$ cat src/rtl/id_stage_pkg.sv
// Shared ARM decode definitions: widths, EXE_CMD encodings, instruction modes,
// condition codes, data-processing opcodes and the ID/EXE control payload.
package arm_defs;

  localparam int unsigned DATA_W     = 32;
  localparam int unsigned REG_ADDR_W = 4;
  localparam int unsigned NUM_REGS   = 15;
  localparam int unsigned CMD_W      = 4;
  localparam int unsigned SR_W       = 4;

  // ALU commands presented to the execute stage
  localparam logic [CMD_W-1:0] CMD_NOP = 4'b0000;
  localparam logic [CMD_W-1:0] CMD_MOV = 4'b0001;
  localparam logic [CMD_W-1:0] CMD_ADD = 4'b0010;
  localparam logic [CMD_W-1:0] CMD_ADC = 4'b0011;
  localparam logic [CMD_W-1:0] CMD_SUB = 4'b0100;
  localparam logic [CMD_W-1:0] CMD_SBC = 4'b0101;
  localparam logic [CMD_W-1:0] CMD_AND = 4'b0110;
  localparam logic [CMD_W-1:0] CMD_ORR = 4'b0111;
  localparam logic [CMD_W-1:0] CMD_EOR = 4'b1000;
  localparam logic [CMD_W-1:0] CMD_MVN = 4'b1001;

  // Instruction class, bits [27:26]
  localparam logic [1:0] MODE_DP  = 2'b00;
  localparam logic [1:0] MODE_MEM = 2'b01;
  localparam logic [1:0] MODE_BR  = 2'b10;

  // Condition field, bits [31:28]
  localparam logic [3:0] COND_EQ = 4'b0000;
  localparam logic [3:0] COND_NE = 4'b0001;
  localparam logic [3:0] COND_CS = 4'b0010;
  localparam logic [3:0] COND_CC = 4'b0011;
  localparam logic [3:0] COND_MI = 4'b0100;
  localparam logic [3:0] COND_PL = 4'b0101;
  localparam logic [3:0] COND_VS = 4'b0110;
  localparam logic [3:0] COND_VC = 4'b0111;
  localparam logic [3:0] COND_HI = 4'b1000;
  localparam logic [3:0] COND_LS = 4'b1001;
  localparam logic [3:0] COND_GE = 4'b1010;
  localparam logic [3:0] COND_LT = 4'b1011;
  localparam logic [3:0] COND_GT = 4'b1100;
  localparam logic [3:0] COND_LE = 4'b1101;
  localparam logic [3:0] COND_AL = 4'b1110;

  // Data-processing opcodes, bits [24:21]
  localparam logic [3:0] OP_AND = 4'b0000;
  localparam logic [3:0] OP_EOR = 4'b0001;
  localparam logic [3:0] OP_SUB = 4'b0010;
  localparam logic [3:0] OP_ADD = 4'b0100;
  localparam logic [3:0] OP_ADC = 4'b0101;
  localparam logic [3:0] OP_SBC = 4'b0110;
  localparam logic [3:0] OP_TST = 4'b1000;
  localparam logic [3:0] OP_CMP = 4'b1010;
  localparam logic [3:0] OP_ORR = 4'b1100;
  localparam logic [3:0] OP_MOV = 4'b1101;
  localparam logic [3:0] OP_MVN = 4'b1111;

  // Control bundle carried across the ID/EXE register
  typedef struct packed {
    logic             wb_en;
    logic             mem_r_en;
    logic             mem_w_en;
    logic             b;
    logic             s;
    logic [CMD_W-1:0] exe_cmd;
  } ctrl_t;

endpackage

$ cat src/rtl/id_stage_condition_check.sv
// Evaluates an ARM condition field against the status flags.
//   cond      : condition field of the instruction
//   sr        : status flags {N,Z,C,V}
//   cond_ok_c : combinational, high when the instruction should execute
module condition_check
  import arm_defs::*;
(
  input  logic [3:0]      cond,
  input  logic [SR_W-1:0] sr,
  output logic            cond_ok_c
);

  logic n, z, c, v;
  assign {n, z, c, v} = sr;

  // Flag predicate per condition; 1111 is treated as never
  always_comb begin
    cond_ok_c = 1'b0;
    case (cond)
      COND_EQ: cond_ok_c = z;
      COND_NE: cond_ok_c = !z;
      COND_CS: cond_ok_c = c;
      COND_CC: cond_ok_c = !c;
      COND_MI: cond_ok_c = n;
      COND_PL: cond_ok_c = !n;
      COND_VS: cond_ok_c = v;
      COND_VC: cond_ok_c = !v;
      COND_HI: cond_ok_c = c && !z;
      COND_LS: cond_ok_c = !c || z;
      COND_GE: cond_ok_c = (n == v);
      COND_LT: cond_ok_c = (n != v);
      COND_GT: cond_ok_c = !z && (n == v);
      COND_LE: cond_ok_c = z || (n != v);
      COND_AL: cond_ok_c = 1'b1;
      default: cond_ok_c = 1'b0;
    endcase
  end

endmodule

$ cat src/rtl/id_stage_register_file.sv
// 15-entry general register file with two read ports and write-to-read bypass.
//   clk, rst             : clock, synchronous active-high reset (Ri <= i)
//   rd_addr1/2           : read addresses; address 15 reads as zero
//   rd_data1_c/2_c       : combinational read data
//   wr_en/wr_addr/wr_data: write port, address 15 ignored, ignored in reset
module register_file
  import arm_defs::*;
(
  input  logic                  clk,
  input  logic                  rst,
  input  logic [REG_ADDR_W-1:0] rd_addr1,
  input  logic [REG_ADDR_W-1:0] rd_addr2,
  output logic [DATA_W-1:0]     rd_data1_c,
  output logic [DATA_W-1:0]     rd_data2_c,
  input  logic                  wr_en,
  input  logic [REG_ADDR_W-1:0] wr_addr,
  input  logic [DATA_W-1:0]     wr_data
);

  localparam logic [REG_ADDR_W-1:0] PC_ADDR = REG_ADDR_W'(NUM_REGS);

  logic [DATA_W-1:0] regs [NUM_REGS];
  logic              wr_valid;

  assign wr_valid = wr_en && (wr_addr != PC_ADDR);

  // Storage; reset preloads each register with its own index
  always_ff @(posedge clk) begin
    if (rst) begin
      for (int unsigned i = 0; i < NUM_REGS; i++) begin
        regs[i] <= DATA_W'(i);
      end
    end else if (wr_valid) begin
      regs[wr_addr] <= wr_data;
    end
  end

  // Read with same-cycle bypass of the write-back value
  function automatic logic [DATA_W-1:0] read_port(input logic [REG_ADDR_W-1:0] addr);
    logic [DATA_W-1:0] val;
    val = '0;
    if (addr == PC_ADDR) val = '0;
    else if (wr_valid && (wr_addr == addr)) val = wr_data;
    else val = regs[addr];
    return val;
  endfunction

  always_comb rd_data1_c = read_port(rd_addr1);
  always_comb rd_data2_c = read_port(rd_addr2);

endmodule

$ cat src/rtl/id_stage.sv
// ARM instruction-decode stage with its ID/EXE pipeline register.
//   Inputs : clk, rst (sync active-high), Instruction, PC_in, SR {N,Z,C,V},
//            hazard/flush (bubble requests), WB_WB_EN/WB_Dest/WB_Value.
//   Comb   : src1, src2, Two_src for the hazard unit.
//   Regs   : WB_EN, MEM_R_EN, MEM_W_EN, B, S, EXE_CMD, Val_Rn, Val_Rm, PC,
//            imm, Shift_operand, Signed_imm_24, Dest.
module id_stage
  import arm_defs::*;
(
  input  logic                  clk,
  input  logic                  rst,
  input  logic [DATA_W-1:0]     Instruction,
  input  logic [DATA_W-1:0]     PC_in,
  input  logic [SR_W-1:0]       SR,
  input  logic                  hazard,
  input  logic                  flush,
  input  logic                  WB_WB_EN,
  input  logic [REG_ADDR_W-1:0] WB_Dest,
  input  logic [DATA_W-1:0]     WB_Value,
  output logic [REG_ADDR_W-1:0] src1,
  output logic [REG_ADDR_W-1:0] src2,
  output logic                  Two_src,
  output logic                  WB_EN,
  output logic                  MEM_R_EN,
  output logic                  MEM_W_EN,
  output logic                  B,
  output logic                  S,
  output logic [CMD_W-1:0]      EXE_CMD,
  output logic [DATA_W-1:0]     Val_Rn,
  output logic [DATA_W-1:0]     Val_Rm,
  output logic [DATA_W-1:0]     PC,
  output logic                  imm,
  output logic [11:0]           Shift_operand,
  output logic [23:0]           Signed_imm_24,
  output logic [REG_ADDR_W-1:0] Dest
);

  logic [3:0]            cond;
  logic [1:0]            mode;
  logic                  i_bit;
  logic [3:0]            opcode;
  logic                  s_bit;
  logic [REG_ADDR_W-1:0] rn, rd, rm;
  logic                  is_store;

  assign cond   = Instruction[31:28];
  assign mode   = Instruction[27:26];
  assign i_bit  = Instruction[25];
  assign opcode = Instruction[24:21];
  assign s_bit  = Instruction[20];
  assign rn     = Instruction[19:16];
  assign rd     = Instruction[15:12];
  assign rm     = Instruction[3:0];

  // Stores read Rd as the data operand through the second port
  assign is_store = (mode == MODE_MEM) && !s_bit;
  assign src1     = rn;
  assign src2     = is_store ? rd : rm;
  assign Two_src  = !i_bit || is_store;

  logic              cond_ok_c;
  logic [DATA_W-1:0] rn_val_c, rm_val_c;

  condition_check u_cond (
    .cond      (cond),
    .sr        (SR),
    .cond_ok_c (cond_ok_c)
  );

  register_file u_rf (
    .clk        (clk),
    .rst        (rst),
    .rd_addr1   (rn),
    .rd_addr2   (src2),
    .rd_data1_c (rn_val_c),
    .rd_data2_c (rm_val_c),
    .wr_en      (WB_WB_EN),
    .wr_addr    (WB_Dest),
    .wr_data    (WB_Value)
  );

  ctrl_t dec_c, ctrl_d, ctrl_q;
  logic  dp_ok_c;

  // Control decode by instruction class
  always_comb begin
    dec_c   = '0;
    dp_ok_c = 1'b1;
    case (mode)
      MODE_DP: begin
        case (opcode)
          OP_MOV:  begin dec_c.exe_cmd = CMD_MOV; dec_c.wb_en = 1'b1; end
          OP_MVN:  begin dec_c.exe_cmd = CMD_MVN; dec_c.wb_en = 1'b1; end
          OP_ADD:  begin dec_c.exe_cmd = CMD_ADD; dec_c.wb_en = 1'b1; end
          OP_ADC:  begin dec_c.exe_cmd = CMD_ADC; dec_c.wb_en = 1'b1; end
          OP_SUB:  begin dec_c.exe_cmd = CMD_SUB; dec_c.wb_en = 1'b1; end
          OP_SBC:  begin dec_c.exe_cmd = CMD_SBC; dec_c.wb_en = 1'b1; end
          OP_AND:  begin dec_c.exe_cmd = CMD_AND; dec_c.wb_en = 1'b1; end
          OP_ORR:  begin dec_c.exe_cmd = CMD_ORR; dec_c.wb_en = 1'b1; end
          OP_EOR:  begin dec_c.exe_cmd = CMD_EOR; dec_c.wb_en = 1'b1; end
          OP_CMP:  dec_c.exe_cmd = CMD_SUB;
          OP_TST:  dec_c.exe_cmd = CMD_AND;
          default: dp_ok_c = 1'b0;
        endcase
        dec_c.s = s_bit && dp_ok_c;
      end
      MODE_MEM: begin
        dec_c.exe_cmd  = CMD_ADD;
        dec_c.mem_r_en = s_bit;
        dec_c.wb_en    = s_bit;
        dec_c.mem_w_en = !s_bit;
      end
      MODE_BR: dec_c.b = 1'b1;
      default: dec_c = '0;
    endcase
  end

  // Failed condition, flush or hazard turn the slot into a bubble
  always_comb begin
    ctrl_d = '0;
    if (cond_ok_c && !flush && !hazard) ctrl_d = dec_c;
  end

  // ID/EXE register
  always_ff @(posedge clk) begin
    if (rst) begin
      ctrl_q        <= '0;
      Val_Rn        <= '0;
      Val_Rm        <= '0;
      PC            <= '0;
      imm           <= 1'b0;
      Shift_operand <= '0;
      Signed_imm_24 <= '0;
      Dest          <= '0;
    end else begin
      ctrl_q        <= ctrl_d;
      Val_Rn        <= rn_val_c;
      Val_Rm        <= rm_val_c;
      PC            <= PC_in;
      imm           <= i_bit;
      Shift_operand <= Instruction[11:0];
      Signed_imm_24 <= Instruction[23:0];
      Dest          <= rd;
    end
  end

  assign WB_EN    = ctrl_q.wb_en;
  assign MEM_R_EN = ctrl_q.mem_r_en;
  assign MEM_W_EN = ctrl_q.mem_w_en;
  assign B        = ctrl_q.b;
  assign S        = ctrl_q.s;
  assign EXE_CMD  = ctrl_q.exe_cmd;

endmodule
$ cat config.mk
export PLATFORM = ihp-sg13g2
export DESIGN_NAME = id_stage
export DESIGN_NICKNAME = d
export VERILOG_FILES = /design/src/rtl/id_stage_pkg.sv /design/src/rtl/id_stage_condition_check.sv /design/src/rtl/id_stage_register_file.sv /design/src/rtl/id_stage.sv
export SDC_FILE = /design/constraint.sdc
export NUM_CORES = 1
export LEC_CHECK = 0
export BUFFER_PORTS_ARGS = -buffer_cell sg13g2_buf_2
export CORE_MARGIN = 24
export CORE_UTILIZATION = 50
export CTS_BUF_LIST = sg13g2_buf_4
export DETAILED_ROUTE_END_ITERATION = 16
export GPL_ROUTABILITY_DRIVEN = 0
export PLACE_DENSITY = 0.7
export SKIP_LAST_GASP = 1
export SLEW_MARGIN = 20
export SYNTH_ARGS = -nofsm -noshare
export SYNTH_HDL_FRONTEND = slang
export SYNTH_SLANG_ARGS = --single-unit
$ cat constraint.sdc
create_clock -name clk -period 2.11 [get_ports clk]
set_input_delay 0.211 -clock clk [delete_from_list [all_inputs] [get_ports clk]]
set_output_delay 0.211 -clock clk [all_outputs]
set_load 0.01 [all_outputs]
# == After elaboration in Yosys (flattened, before gate mapping) ==
# Memory sizes are Yosys's and may differ from the RTL's.
# Cells that the tools add are included.
# classes
n_eq_ne,33
mux,19
bitwise_logic,3
reduce_logical,33
# ops
op,count
2-to-1 mux 32 bit,3
"equality test 4 bit, second input constant",14
one-hot mux 4 bit (9 select lines),1
OR reduction 32 bit,1
"equality test 4 x 3 -> 1 bit, second input constant",7
one-hot mux 1 bit (15 select lines),1
"equality test 4 x 2 -> 1 bit, second input constant",3
OR reduction 11 bit,1
2-to-1 mux 1 bit,10
OR reduction 2 bit,5
logical AND 1 bit,9
OR reduction 9 bit,1
"equality test 4 x 1 -> 1 bit, second input constant",2
equality test 4 bit,2
logical NOT 1 bit,8
logical NOT 4 bit,2
2-to-1 mux 4 bit,2
one-hot mux 4 bit (2 select lines),1
OR reduction 3 bit,2
"!= test 4 bit, second input constant",1
logical OR 1 bit,3
NOT 1 bit,3
"equality test 2 x 1 -> 1 bit, second input constant",1
"equality test 2 bit, second input constant",1
4 further kinds,4
# totals
register_bits,146
ram_bits,480
input_bits,109
output_inout_bits,155
mem_count,1
# mem_list
name,words,width,rd,rd_ports_with_merged_regs,write_ports,line_no,text
u_rf.regs,15,32,2,0,15,id_stage_register_file.sv:22,logic [DATA_W-1:0] regs [NUM_REGS];

# == Longest topological paths before layout ==
# Gate-level depths: netlist (run 1).
# depth
depth_word,7
ltp_mapped,14
depth_no_buf,8

# == Hierarchy ==
# A second synthesis (run 1) with hierarchy kept.
# unflattened
cells_unflattened,3362
hier_area_um2,63482.4
# by_module_without_submodules
mod,n_inst,cells_per_inst,area_per_inst_um2,seq_area_each_um2
register_file,1,3015,55150.7,23514.6
id_stage,1,333,8193.8,6368.5
condition_check,1,14,137.9,0.0

# == Worst setup path after synthesis (run 1) ==
# OpenSTA, ideal clock, no wires.
# synth_path
kind,input to register
start,input port Instruction[27]
end,register Val_Rm[12]
setup_ns,0.125
arrival_ns,1.399
setup_slack_ns,0.586
cell_stages,13
n_path_buf,6
cell_sequence,buf_16 -> nor2b_2 -> buf_4 -> nand3_1 -> buf_2 -> and2_1 -> buf_8 -> inv_8 -> buf_16 -> buf_16 -> mux4_1 -> a221oi_1 -> a21oi_1
# synth_via
elab_chain_cells,6
# synth_lines
element,line_no,text
"start, declared",id_stage.sv:12,"input logic [DATA_W-1:0] Instruction,"
equality test 2 x 1 -> 1 bit (*),id_stage.sv:56,assign is_store = (mode == MODE_MEM) && !s_bit;
logical AND 1 bit (*),id_stage.sv:56,
2-to-1 mux 4 bit (*),id_stage.sv:58,assign src2 = is_store ? rd : rm;
branches (longest 3 deep; another with memory (15 x 32 bit)),n/a,
"end signal, assigned",id_stage.sv:138,Val_Rm <= rm_val_c;
"end, declared",id_stage.sv:30,"output logic [DATA_W-1:0] Val_Rm,"
# Every way passes the cells marked *.
# A chain may end at the register's enable or synchronous reset.

# == Worst setup path after layout (run 1) ==
# layout_path
start,input port Instruction[20]
end,output port src2[3]
# layout_via
elab_chain_cells,3
# layout_lines
element,line_no,text
logical NOT 1 bit,id_stage.sv:56,
logical AND 1 bit,id_stage.sv:56,
2-to-1 mux 4 bit,id_stage.sv:58,
"end, declared",id_stage.sv:21,"output logic [REG_ADDR_W-1:0] src2,"
# No other way between the ends.

==> run metrics, run 1 <==
Post-synth top cells=dfrbpq_1 (610), o21ai_1 (589), nand2_1 (573), nand2b_1 (506), buf_1 (332); Worst-path clk slew=50 ps; PwrDens=about 320 nW/um^2; Skew-Pair Late Insertion Delay=570 ps; GRT Util Overall=12.90%; port buffer count=approximately 260; slowest cell on the critical path=dlygate4sd3_1; Clock Power Share=about 23%; setup ws final=a little over 30 ps; fraction of layout cells with a size suffix above 1=between 10% and 20%; DR WL Metal4=a little over 9 mm; Die Y=402.0 um; CP top delay family=buffers and inverters; n_diodes=0; mean routed wirelength per cell=approximately 33 um; Root Buffer=buf_4; Period minus WS final=just over 2000 ps; Final TNS setup=0 ps; CP max FO=7; Seq/Total Area, Yosys=47.71%; top post-synthesis cells by area=dfrbpq_1 (48%), mux4_1 (11%), o21ai_1 (8.5%); most used cell, CP=buf_2; RSZ-0062 raised after global routing=no; CTS tree=built; vias in the first global route=30390; Peak Freq=roughly 0.48 GHz; Starting DRT DRC Count=roughly 2200; DRC=0; #FFs+latches synth=just over 600; internal cell power=~19 mW; CP startpoint kind=input pin; Final Skew=between 30 and 40 ps; dominant cell by count in the synthesized netlist=dfrbpq_1; Synth warnings=2; final instance area=between 70000 and 80000 um^2; Sink Count=slightly above 600; mapped cell area=approximately 63000 um^2; Combinational Power Share=roughly a tenth; total CTS buffers=between 100 and 150; Static Leak=approximately 3400 nW; largest net degree at the start of global routing=17; antenna violations before repair=3; failing checks=max-fanout violations; Setup Fix Bufs, Post-CTS=0; post-synthesis cell type count=38; Final #Nets=5023; DR WL Metal3=~79 mm; biggest area consumer among synthesized cells=dfrbpq_1; Worst Path Class, Setup=in -> out; Slew @ Worst Pin=~520 ps; outcome=finished with violations; max-fanout violation count=1; Hold WC Path Type=in -> reg; WHS=81.20 ps; # H-tree levels=4; FF-to-FF setup slack=800 ps; Vias=between 30000 and 40000; Initial Utilization=just over 50%; Max clock buf depth=3; number of filler cells placed in the layout=around 6300; Top FF cell, synth=dfrbpq_1; CP required=roughly 1900 ps; top cell type's share of synthesized area=47.71%; post-route ant nets=0; Die ar.=between 150000 and 200000 um^2; Initial DRT Pass Iterations=5; final setup fails=0; # IOs=about 260; endpoints failing hold=0; first-pass GRT wire length=between 200 and 250 mm; Syn Inst Count=between 3000 and 4000; total length of routed wires=165.3 mm; CP Capture Type=primary output; Max-slew headroom=just under 80%; average size of a mapped cell=~17 um^2; DP HPWL=~130 mm; PnR Total Power=approximately 24 mW; max incr delay on CP=approximately 400 ps; row cnt=between 90 and 100; Via density=6.189; Pins Over Slew Limit=0; global route overflow=0; Critical Path AT=1870 ps; Switching Fraction=18.71%; final period utilization=a little over nine tenths; crit-path cells=dlygate4sd3_1, buf_2, buf_1, nor3_1, a21oi_1, inv_4, buf_1, buf_2, buf_2; Tapcell Cnt=0; max-cap violations=0; maximum vdd drop=12490 uV; Sw Pwr=about 4.5 mW; Metal2 Routed Length=approximately 77 mm; DP Worst Slack=between 100 and 150 ps; DP Area=roughly 71000 um^2; Die X=about 400 um; core footprint=roughly 120000 um^2; CP bufs+invs=7; area grow syn2layout=18.98%; Seq pwr share=66.8%
## worst paths after layout
kind                           from  cells after the start                end
setup reg to reg   u_rf.regs[3][19]                      6         Val_Rn[19]
setup / recovery    Instruction[20]                      9            src2[3]
hold reg to reg   u_rf.regs[14][21]                      2  u_rf.regs[14][21]
hold / removal               hazard                      4           MEM_R_EN
## state kept, by name, indices dropped and copies added, names as in the netlist, 4 cells and up
register / count
Val_Rm: 32
Val_Rn: 32
Shift_operand: 11
u_rf.regs: 480
Signed_imm_24: 13
EXE_CMD: 4
PC: 32
## layer usage
metal | share of wire (%) | GRT usage [%] | up-vias
Metal2 | 46 | 28.98 | 14410
Metal5 | 0.33 | 0.07585 | -
Metal4 | 5.5 | 0.7411 | 34
Metal1 | - | - | 15220
Metal3 | 48 | 22.42 | 1171
## cell families (layout without fill, tap and decap cells)
kind of cell              Yosys count  after routing  synth area share (%)
and+or+nand+nor                  1415           1415                 18.98
AOI/OAI and AO/OA                 914            914                 13.71
DFF                               610            610                 47.71
buffers and inverters             452           1183                 6.416
muxes                             239            239                 12.91
xor gates and xnor gates           11             11                0.2549
other                               1            610               0.01159
## metrics by stage
stage                     utilization (%)  std cells
after detailed placement            57.46       4691
after global placement              57.46       4691
final                               60.58       4982
after global routing                60.58       4982
after floorplan                         -       4251
after CTS                           60.58       4982
## cell type report
cell class | instances | area, um^2 | area share, %
Clock buffer | 129 | 1872 | 2.512
Timing Repair Buffer | 964 | 9050 | 12.14
Sequential cell | 610 | 29880 | 40.10
Clock inverter | 67 | 413.7 | 0.5551
Multi-Input combinational cell | 2579 | 28730 | 38.55
Tie cell | 610 | 4427 | 5.940
Inverter | 23 | 152.4 | 0.2045
## placed cells by master (no fill, tap or decap), types with 2 or more instances in the layout
cell | synthesis | routed
dfrbpq_1 | 610 | 610
a221oi_1 | 32 | 32
nand4_1 | 15 | 15
dlygate4sd3_1 | 0 | 95
inv_4 | 2 | 5
a22oi_1 | 44 | 44
inv_1 | 18 | 64
o21ai_1 | 589 | 589
or4_1 | 5 | 5
and3_1 | 20 | 20
buf_4 | 14 | 149
buf_2 | 59 | 352
a21oi_1 | 237 | 237
nor3_1 | 45 | 45
mux4_1 | 188 | 188
or2_1 | 4 | 4
nor2b_1 | 50 | 50
nand3_1 | 37 | 37
a21o_1 | 11 | 11
buf_8 | 17 | 25
nor4_1 | 6 | 6
xnor2_1 | 10 | 10
nor2_1 | 90 | 90
nand2b_1 | 506 | 506
nand3b_1 | 24 | 24
nand2_1 | 573 | 573
mux2_1 | 51 | 51
and2_1 | 34 | 34
tiehi | 1 | 610
inv_2 | 2 | 20
and4_1 | 2 | 2
buf_1 | 332 | 472
nor3_2 | 2 | 2
## timing repair
| action | 4_1_cts | 5_1_grt |
|---|---|---|
| endpoints found under the hold margin | 286 | 0 |
| hold buffers | 95 | 0 |
| setup endpoints to repair | 0 | 1 |
| gates resized for setup | 0 | 1 |
## power by group through the flow
stage	Combinational (mW)	Clock, mW	Sequential (mW)
after floorplan	1.59	0	16.1
after global placement	2.30	0	16.1
after detailed placement	2.32	0	16.1
after CTS	2.44	5.33	15.9
after global routing	2.66	5.83	15.9
final	2.50	5.39	15.9
## worst min-delay path, stage by stage
cell and delay, ps:
buf_2 60, or4_1 90, buf_1 170, nor3_1 70
No activity file was read; power rests on OpenSTA's default activity.
==> run 2, diff against run 1 <==
CORE_UTILIZATION = 62   (was 50)
PLACE_DENSITY = 0.84   (was 0.7)
SYNTH_HIERARCHICAL = 1   (was default)
==> run metrics, run 2 <==
Post-synth top cells=nand2_1 (761), dfrbpq_1 (610), o21ai_1 (541), mux4_1 (173), mux2_1 (170); number of filler cells placed in the layout=about 4400; DP Worst Slack=-23.88 ps; Via density=around 6.3; PwrDens=roughly 320 nW/um^2; CP top delay family=buffers and inverters; first-pass GRT wire length=roughly 220 mm; setup ws final=23.04 ps; commonest non-fill, non-tap cell in the layout=nand2_1; failing checks=max-fanout violations; crit-path cells=dlygate4sd3_1, buf_2, inv_1, nor3_2, mux2_1, buf_8, nor2b_1, buf_1, nand2_1, o21ai_1, nand2b_1, mux2_1, nor2b_1; Slew @ Worst Pin=484.1 ps; Worst Hold Launch=Instruction[28]; Biggest register=u_rf/regs; Worst R2R Path Depth=6; CP max FO=8; Critical Path Start=Instruction[26]; Worst Path Class, Setup=in -> reg; Top FF cell, synth=dfrbpq_1; Sink Count=just over 600; RSZ-0062 raised after global routing=no; Static Leak=between 2000 and 2500 nW; placed cell count=roughly 4400; area grow syn2layout=14.86%; Final Skew=about 31 ps; fraction of layout cells with a size suffix above 1=16.04%; max incr delay on CP=between 300 and 400 ps; GRT Util Overall=14.22%; Critical R2R Launch=u_rf/regs[7][2]; endpoints failing hold=0; largest net degree at the start of global routing=17; total CTS buffers=about 120; # IOs=264; dominant cell by count in the synthesized netlist=nand2_1; DRC=0; Initial DRT Pass Iterations=5; CP required=2520 ps; Die X=around 370 um; Root Buffer=buf_4; Period minus WS final=2087 ps; Seq/Total Area, Yosys=~47%; Syn Inst Count=~3400; mean routed wirelength per cell=32.50 um; max-cap violations=0; PnR Total Power=23.53 mW; FF-to-FF setup slack=just over 800 ps; biggest area consumer among synthesized cells=dfrbpq_1; Final Non-Filler Cells=~4700; DP HPWL=between 100 and 150 mm; total length of routed wires=152.4 mm; Peak Freq=about 0.48 GHz; top cell type's share of synthesized area=a little under half; R2R Path End=Val_Rn[2]; area occupied by multi-input gates=around 27000 um^2; max-fanout violation count=1; top post-synthesis cells by area=dfrbpq_1 (47%), mux4_1 (10%), nand2_1 (8.7%); max FFs per register=480; Skew-Pair Late Insertion Delay=550 ps; antenna violations before repair=1; Initial Utilization=a little over three fifths; CTS Hold Bufs=100; CP Capture Type=flip-flop; CP startpoint kind=input pin; WHS Path Cells=5; global route overflow=0; average size of a mapped cell=roughly 19 um^2; CP bufs+invs=5; port buffer count=263; FF+latch area=29880 um^2; vias in the first global route=around 29000; final period utilization=between 90% and 100%; Die Y=~370 um; Synth warnings=6; Vias=just under 30000; hold path endpoint=EXE_CMD[3]; CTS tree=built; row cnt=84; final instance area=72920 um^2; Hold WC Path Type=in -> reg; maximum vdd drop=around 6900 uV; WHS=92.67 ps; core footprint=101500 um^2; Metal2 Routed Length=between 70 and 80 mm; post-synthesis cell type count=38; DP Area=slightly below 70000 um^2; # H-tree levels=4; Final TNS setup=0 ps; Pins Over Slew Limit=0; Tapcell Cnt=0; final core utilization=71.83%; slowest cell on the critical path=mux2_1; post-CTS sizing=0; Final #Nets=around 4700; Max-slew headroom=roughly four fifths; mapped cell area=around 63000 um^2; most frequent cells in the layout=nand2_1 (761), dfrbpq_1 (610), tiehi (610), o21ai_1 (541), buf_1 (375); final setup fails=0; Setup Fix Bufs, Post-CTS=0; DR WL Metal4=~11 mm; Die ar.=~140000 um^2; #FFs+latches synth=610; Max clock buf depth=3; Critical Path AT=roughly 2500 ps; Worst-path clk slew=roughly 50 ps; outcome=finished with violations; DR WL Metal3=~66 mm; post-route ant nets=0; Starting DRT DRC Count=2255
[run 2: worst max path at each step]
stage	to	slack, ps	depth (start not counted)
after global placement	Val_Rm[9]	-20	12
after CTS	Val_Rm[12]	200	13
after global routing	Val_Rm[18]	70	13
after floorplan	Val_Rm[14]	450	11
final	Val_Rm[18]	20	13
after detailed placement	Val_Rm[9]	-20	12
[run 2: cell type report]
class	instances	area share, %
clock inverters	70	0.6096
flip-flops and latches	610	40.98
clock buffers	129	2.568
multi-input cells	2355	37.61
tie cells	610	6.072
repair buffers	893	11.96
diodes	1	0.007465
inverters	21	0.1841
[run 2: logic make-up after synthesis]
kind of cell	share of synthesized area, %
AOI/OAI and AO/OA	10.57
xor gates and xnor gates	0.2515
buffers and inverters	9.703
DFF	47.07
muxes	15.24
other	0.02286
and+or+nand+nor	17.14
[run 2: layer usage]
layer	vias up	share of wire (%)	GRT usage, %
Metal1	14210	-	-
Metal2	13700	49	35.17
Metal3	1489	44	22.13
Metal4	32	7.2	0.9614
Metal5	-	0.17	0
[run 2: worst reg2reg max path, delay by kind of cell, from the launching register on]
family | cells | stage delay (ps)
compound gates | 2 | 150
flops | 1 | 230
mux | 2 | 300
simple gates | 2 | 390
[run 2: power by group]
| group | switching, mW | internal [mW] | total, mW |
|---|---|---|---|
| logic | 1.17 | 1.08 | 2.25 |
| clock network | 3.04 | 2.38 | 5.42 |
| registers | 0.101 | 15.8 | 15.9 |
| total | 4.31 | 19.2 | 23.5 |
==> run 3, diff against run 2 <==
clock period = 2.35 ns   (was 2.11 ns; I/O delays follow)
==> run metrics, run 3 (synthesis results as in run 2) <==
outcome=finished with violations; failing checks=max-fanout violations; setup ws final=108.7 ps; DRC=0; DP Worst Slack=66.46 ps; internal cell power=between 15 and 20 mW; Die X=368.0 um; DP Area=around 70000 um^2; Root Buffer=buf_4; Switching Fraction=18.17%; Sink Count=roughly 600; max-fanout violation count=1; Initial DRT Pass Iterations=5; Final Skew=between 20 and 30 ps; CTS tree=built; Final #Nets=~4700; placed cell count=approximately 4400; # IOs=264; Max clock buf depth=3; first-pass GRT wire length=221.5 mm; antenna violations before repair=1; Starting DRT DRC Count=around 2100; GRT Util Overall=between 10% and 20%; CP startpoint kind=input pin; post-route ant nets=0; Critical Path AT=2660 ps; maximum vdd drop=about 5300 uV; most frequent cells in the layout=nand2_1 (761), dfrbpq_1 (610), tiehi (610), o21ai_1 (541), buf_1 (411); PwrDens=a little under 300 nW/um^2; mean routed wirelength per cell=~32 um; commonest non-fill, non-tap cell in the layout=nand2_1; Period minus WS final=around 2200 ps; vias in the first global route=28500; Slew @ Worst Pin=571.2 ps; Combinational Power Share=under 10%; final setup fails=0; Tapcell Cnt=0; Die ar.=135400 um^2; Biggest register=u_rf/regs; Via density=~6.2; Initial Utilization=about 63%; area grow syn2layout=13.95%; total CTS buffers=124; endpoints failing hold=0; row cnt=between 80 and 90; final period utilization=95.37%; Peak Freq=0.4462 GHz; # H-tree levels=4; largest net degree at the start of global routing=17; Skew-Pair Late Insertion Delay=between 500 and 600 ps; global route overflow=0; post-CTS sizing=0; max-cap violations=0; Final Non-Filler Cells=between 4000 and 5000; number of filler cells placed in the layout=between 4000 and 5000; WHS=approximately 120 ps; total length of routed wires=roughly 150 mm; Sw Pwr=around 3.8 mW; CP max FO=7; Final TNS setup=0 ps; Vias=between 20000 and 30000; fraction of layout cells with a size suffix above 1=approximately 15%; CP Capture Type=flip-flop; core footprint=slightly above 100000 um^2; Seq pwr share=67.7%; Clock Power Share=around 23%; Worst Path Class, Setup=in -> reg; port buffer count=~260; Worst-path clk slew=50 ps; CP required=2770 ps; RSZ-0062 raised after global routing=no; final core utilization=71.27%; max FFs per register=480; final instance area=just over 70000 um^2; Max-slew headroom=77.22%; Hold WC Path Type=in -> reg; Static Leak=roughly 2200 nW; PnR Total Power=21.03 mW; Die Y=368.0 um; Pins Over Slew Limit=0; DP HPWL=between 100 and 150 mm
==> run 3: cell types whose count changed in the layout (fill, tap and decap cells not counted), sizes merged <==
cell	change
buf	-12
inv	-5
dlygate4sd3	-1
==> run 3: path summary, 6_finish.rpt <==
check / from / endpoint / cells after the start / slack, ps
setup / recovery: Instruction[26] / Val_Rm[31] / 13 / 110
hold / removal: WB_Dest[0] / u_rf/regs[12][3] / 3 / 120
setup reg to reg: u_rf/regs[5][4] / Val_Rn[4] / 6 / 1110
hold reg to reg: u_rf/regs[2][19] / u_rf/regs[2][19] / 2 / 310
==> run 3: layout make-up <==
cell class              instances  area, um^2  area share (%)
clock buffers                 129        1872           2.588
flip-flops and latches        610       29880           41.31
inverters                      21       134.3          0.1856
tie cells                     610        4427           6.120
clock inverters                65       395.5          0.5468
diodes                          1       5.443        0.007524
multi-input cells            2355       27430           37.91
repair buffers                880        8197           11.33
==> run 3: power groups by stage <==
stage	Combinational, mW	Sequential, mW	Clock [mW]
finish	1.98	14.2	4.80
floorplan	1.36	14.4	0
detailed placement	1.81	14.4	0
global placement	1.78	14.4	0
global route	2.10	14.2	5.15
CTS	1.91	14.2	4.69
==> run 3: layer usage <==
layer	vias to the layer above	GRT usage (%)	routed length (um)
Metal3	1323	22.27	66480
Metal1	14160	-	-
Metal5	-	0	148
Metal2	13510	34.37	73630
Metal4	20	0.7419	9899
==> run 3: worst max-delay path: stages <==
cell and delay [ps]:
dlygate4sd3_1 370, buf_2 120, inv_1 110, nor3_2 330, mux2_1 350, buf_1 180
nor2b_1 120, buf_2 220, buf_2 220, a22oi_1 150, o21ai_1 70, mux2_1 110
nor2b_1 90
==> run 3: what timing repair did <==
item | 4_1_cts | 5_1_grt
hold endpoints to repair | 166 | 5
hold buffers | 98 | 2
setup buffers | 0 | 0
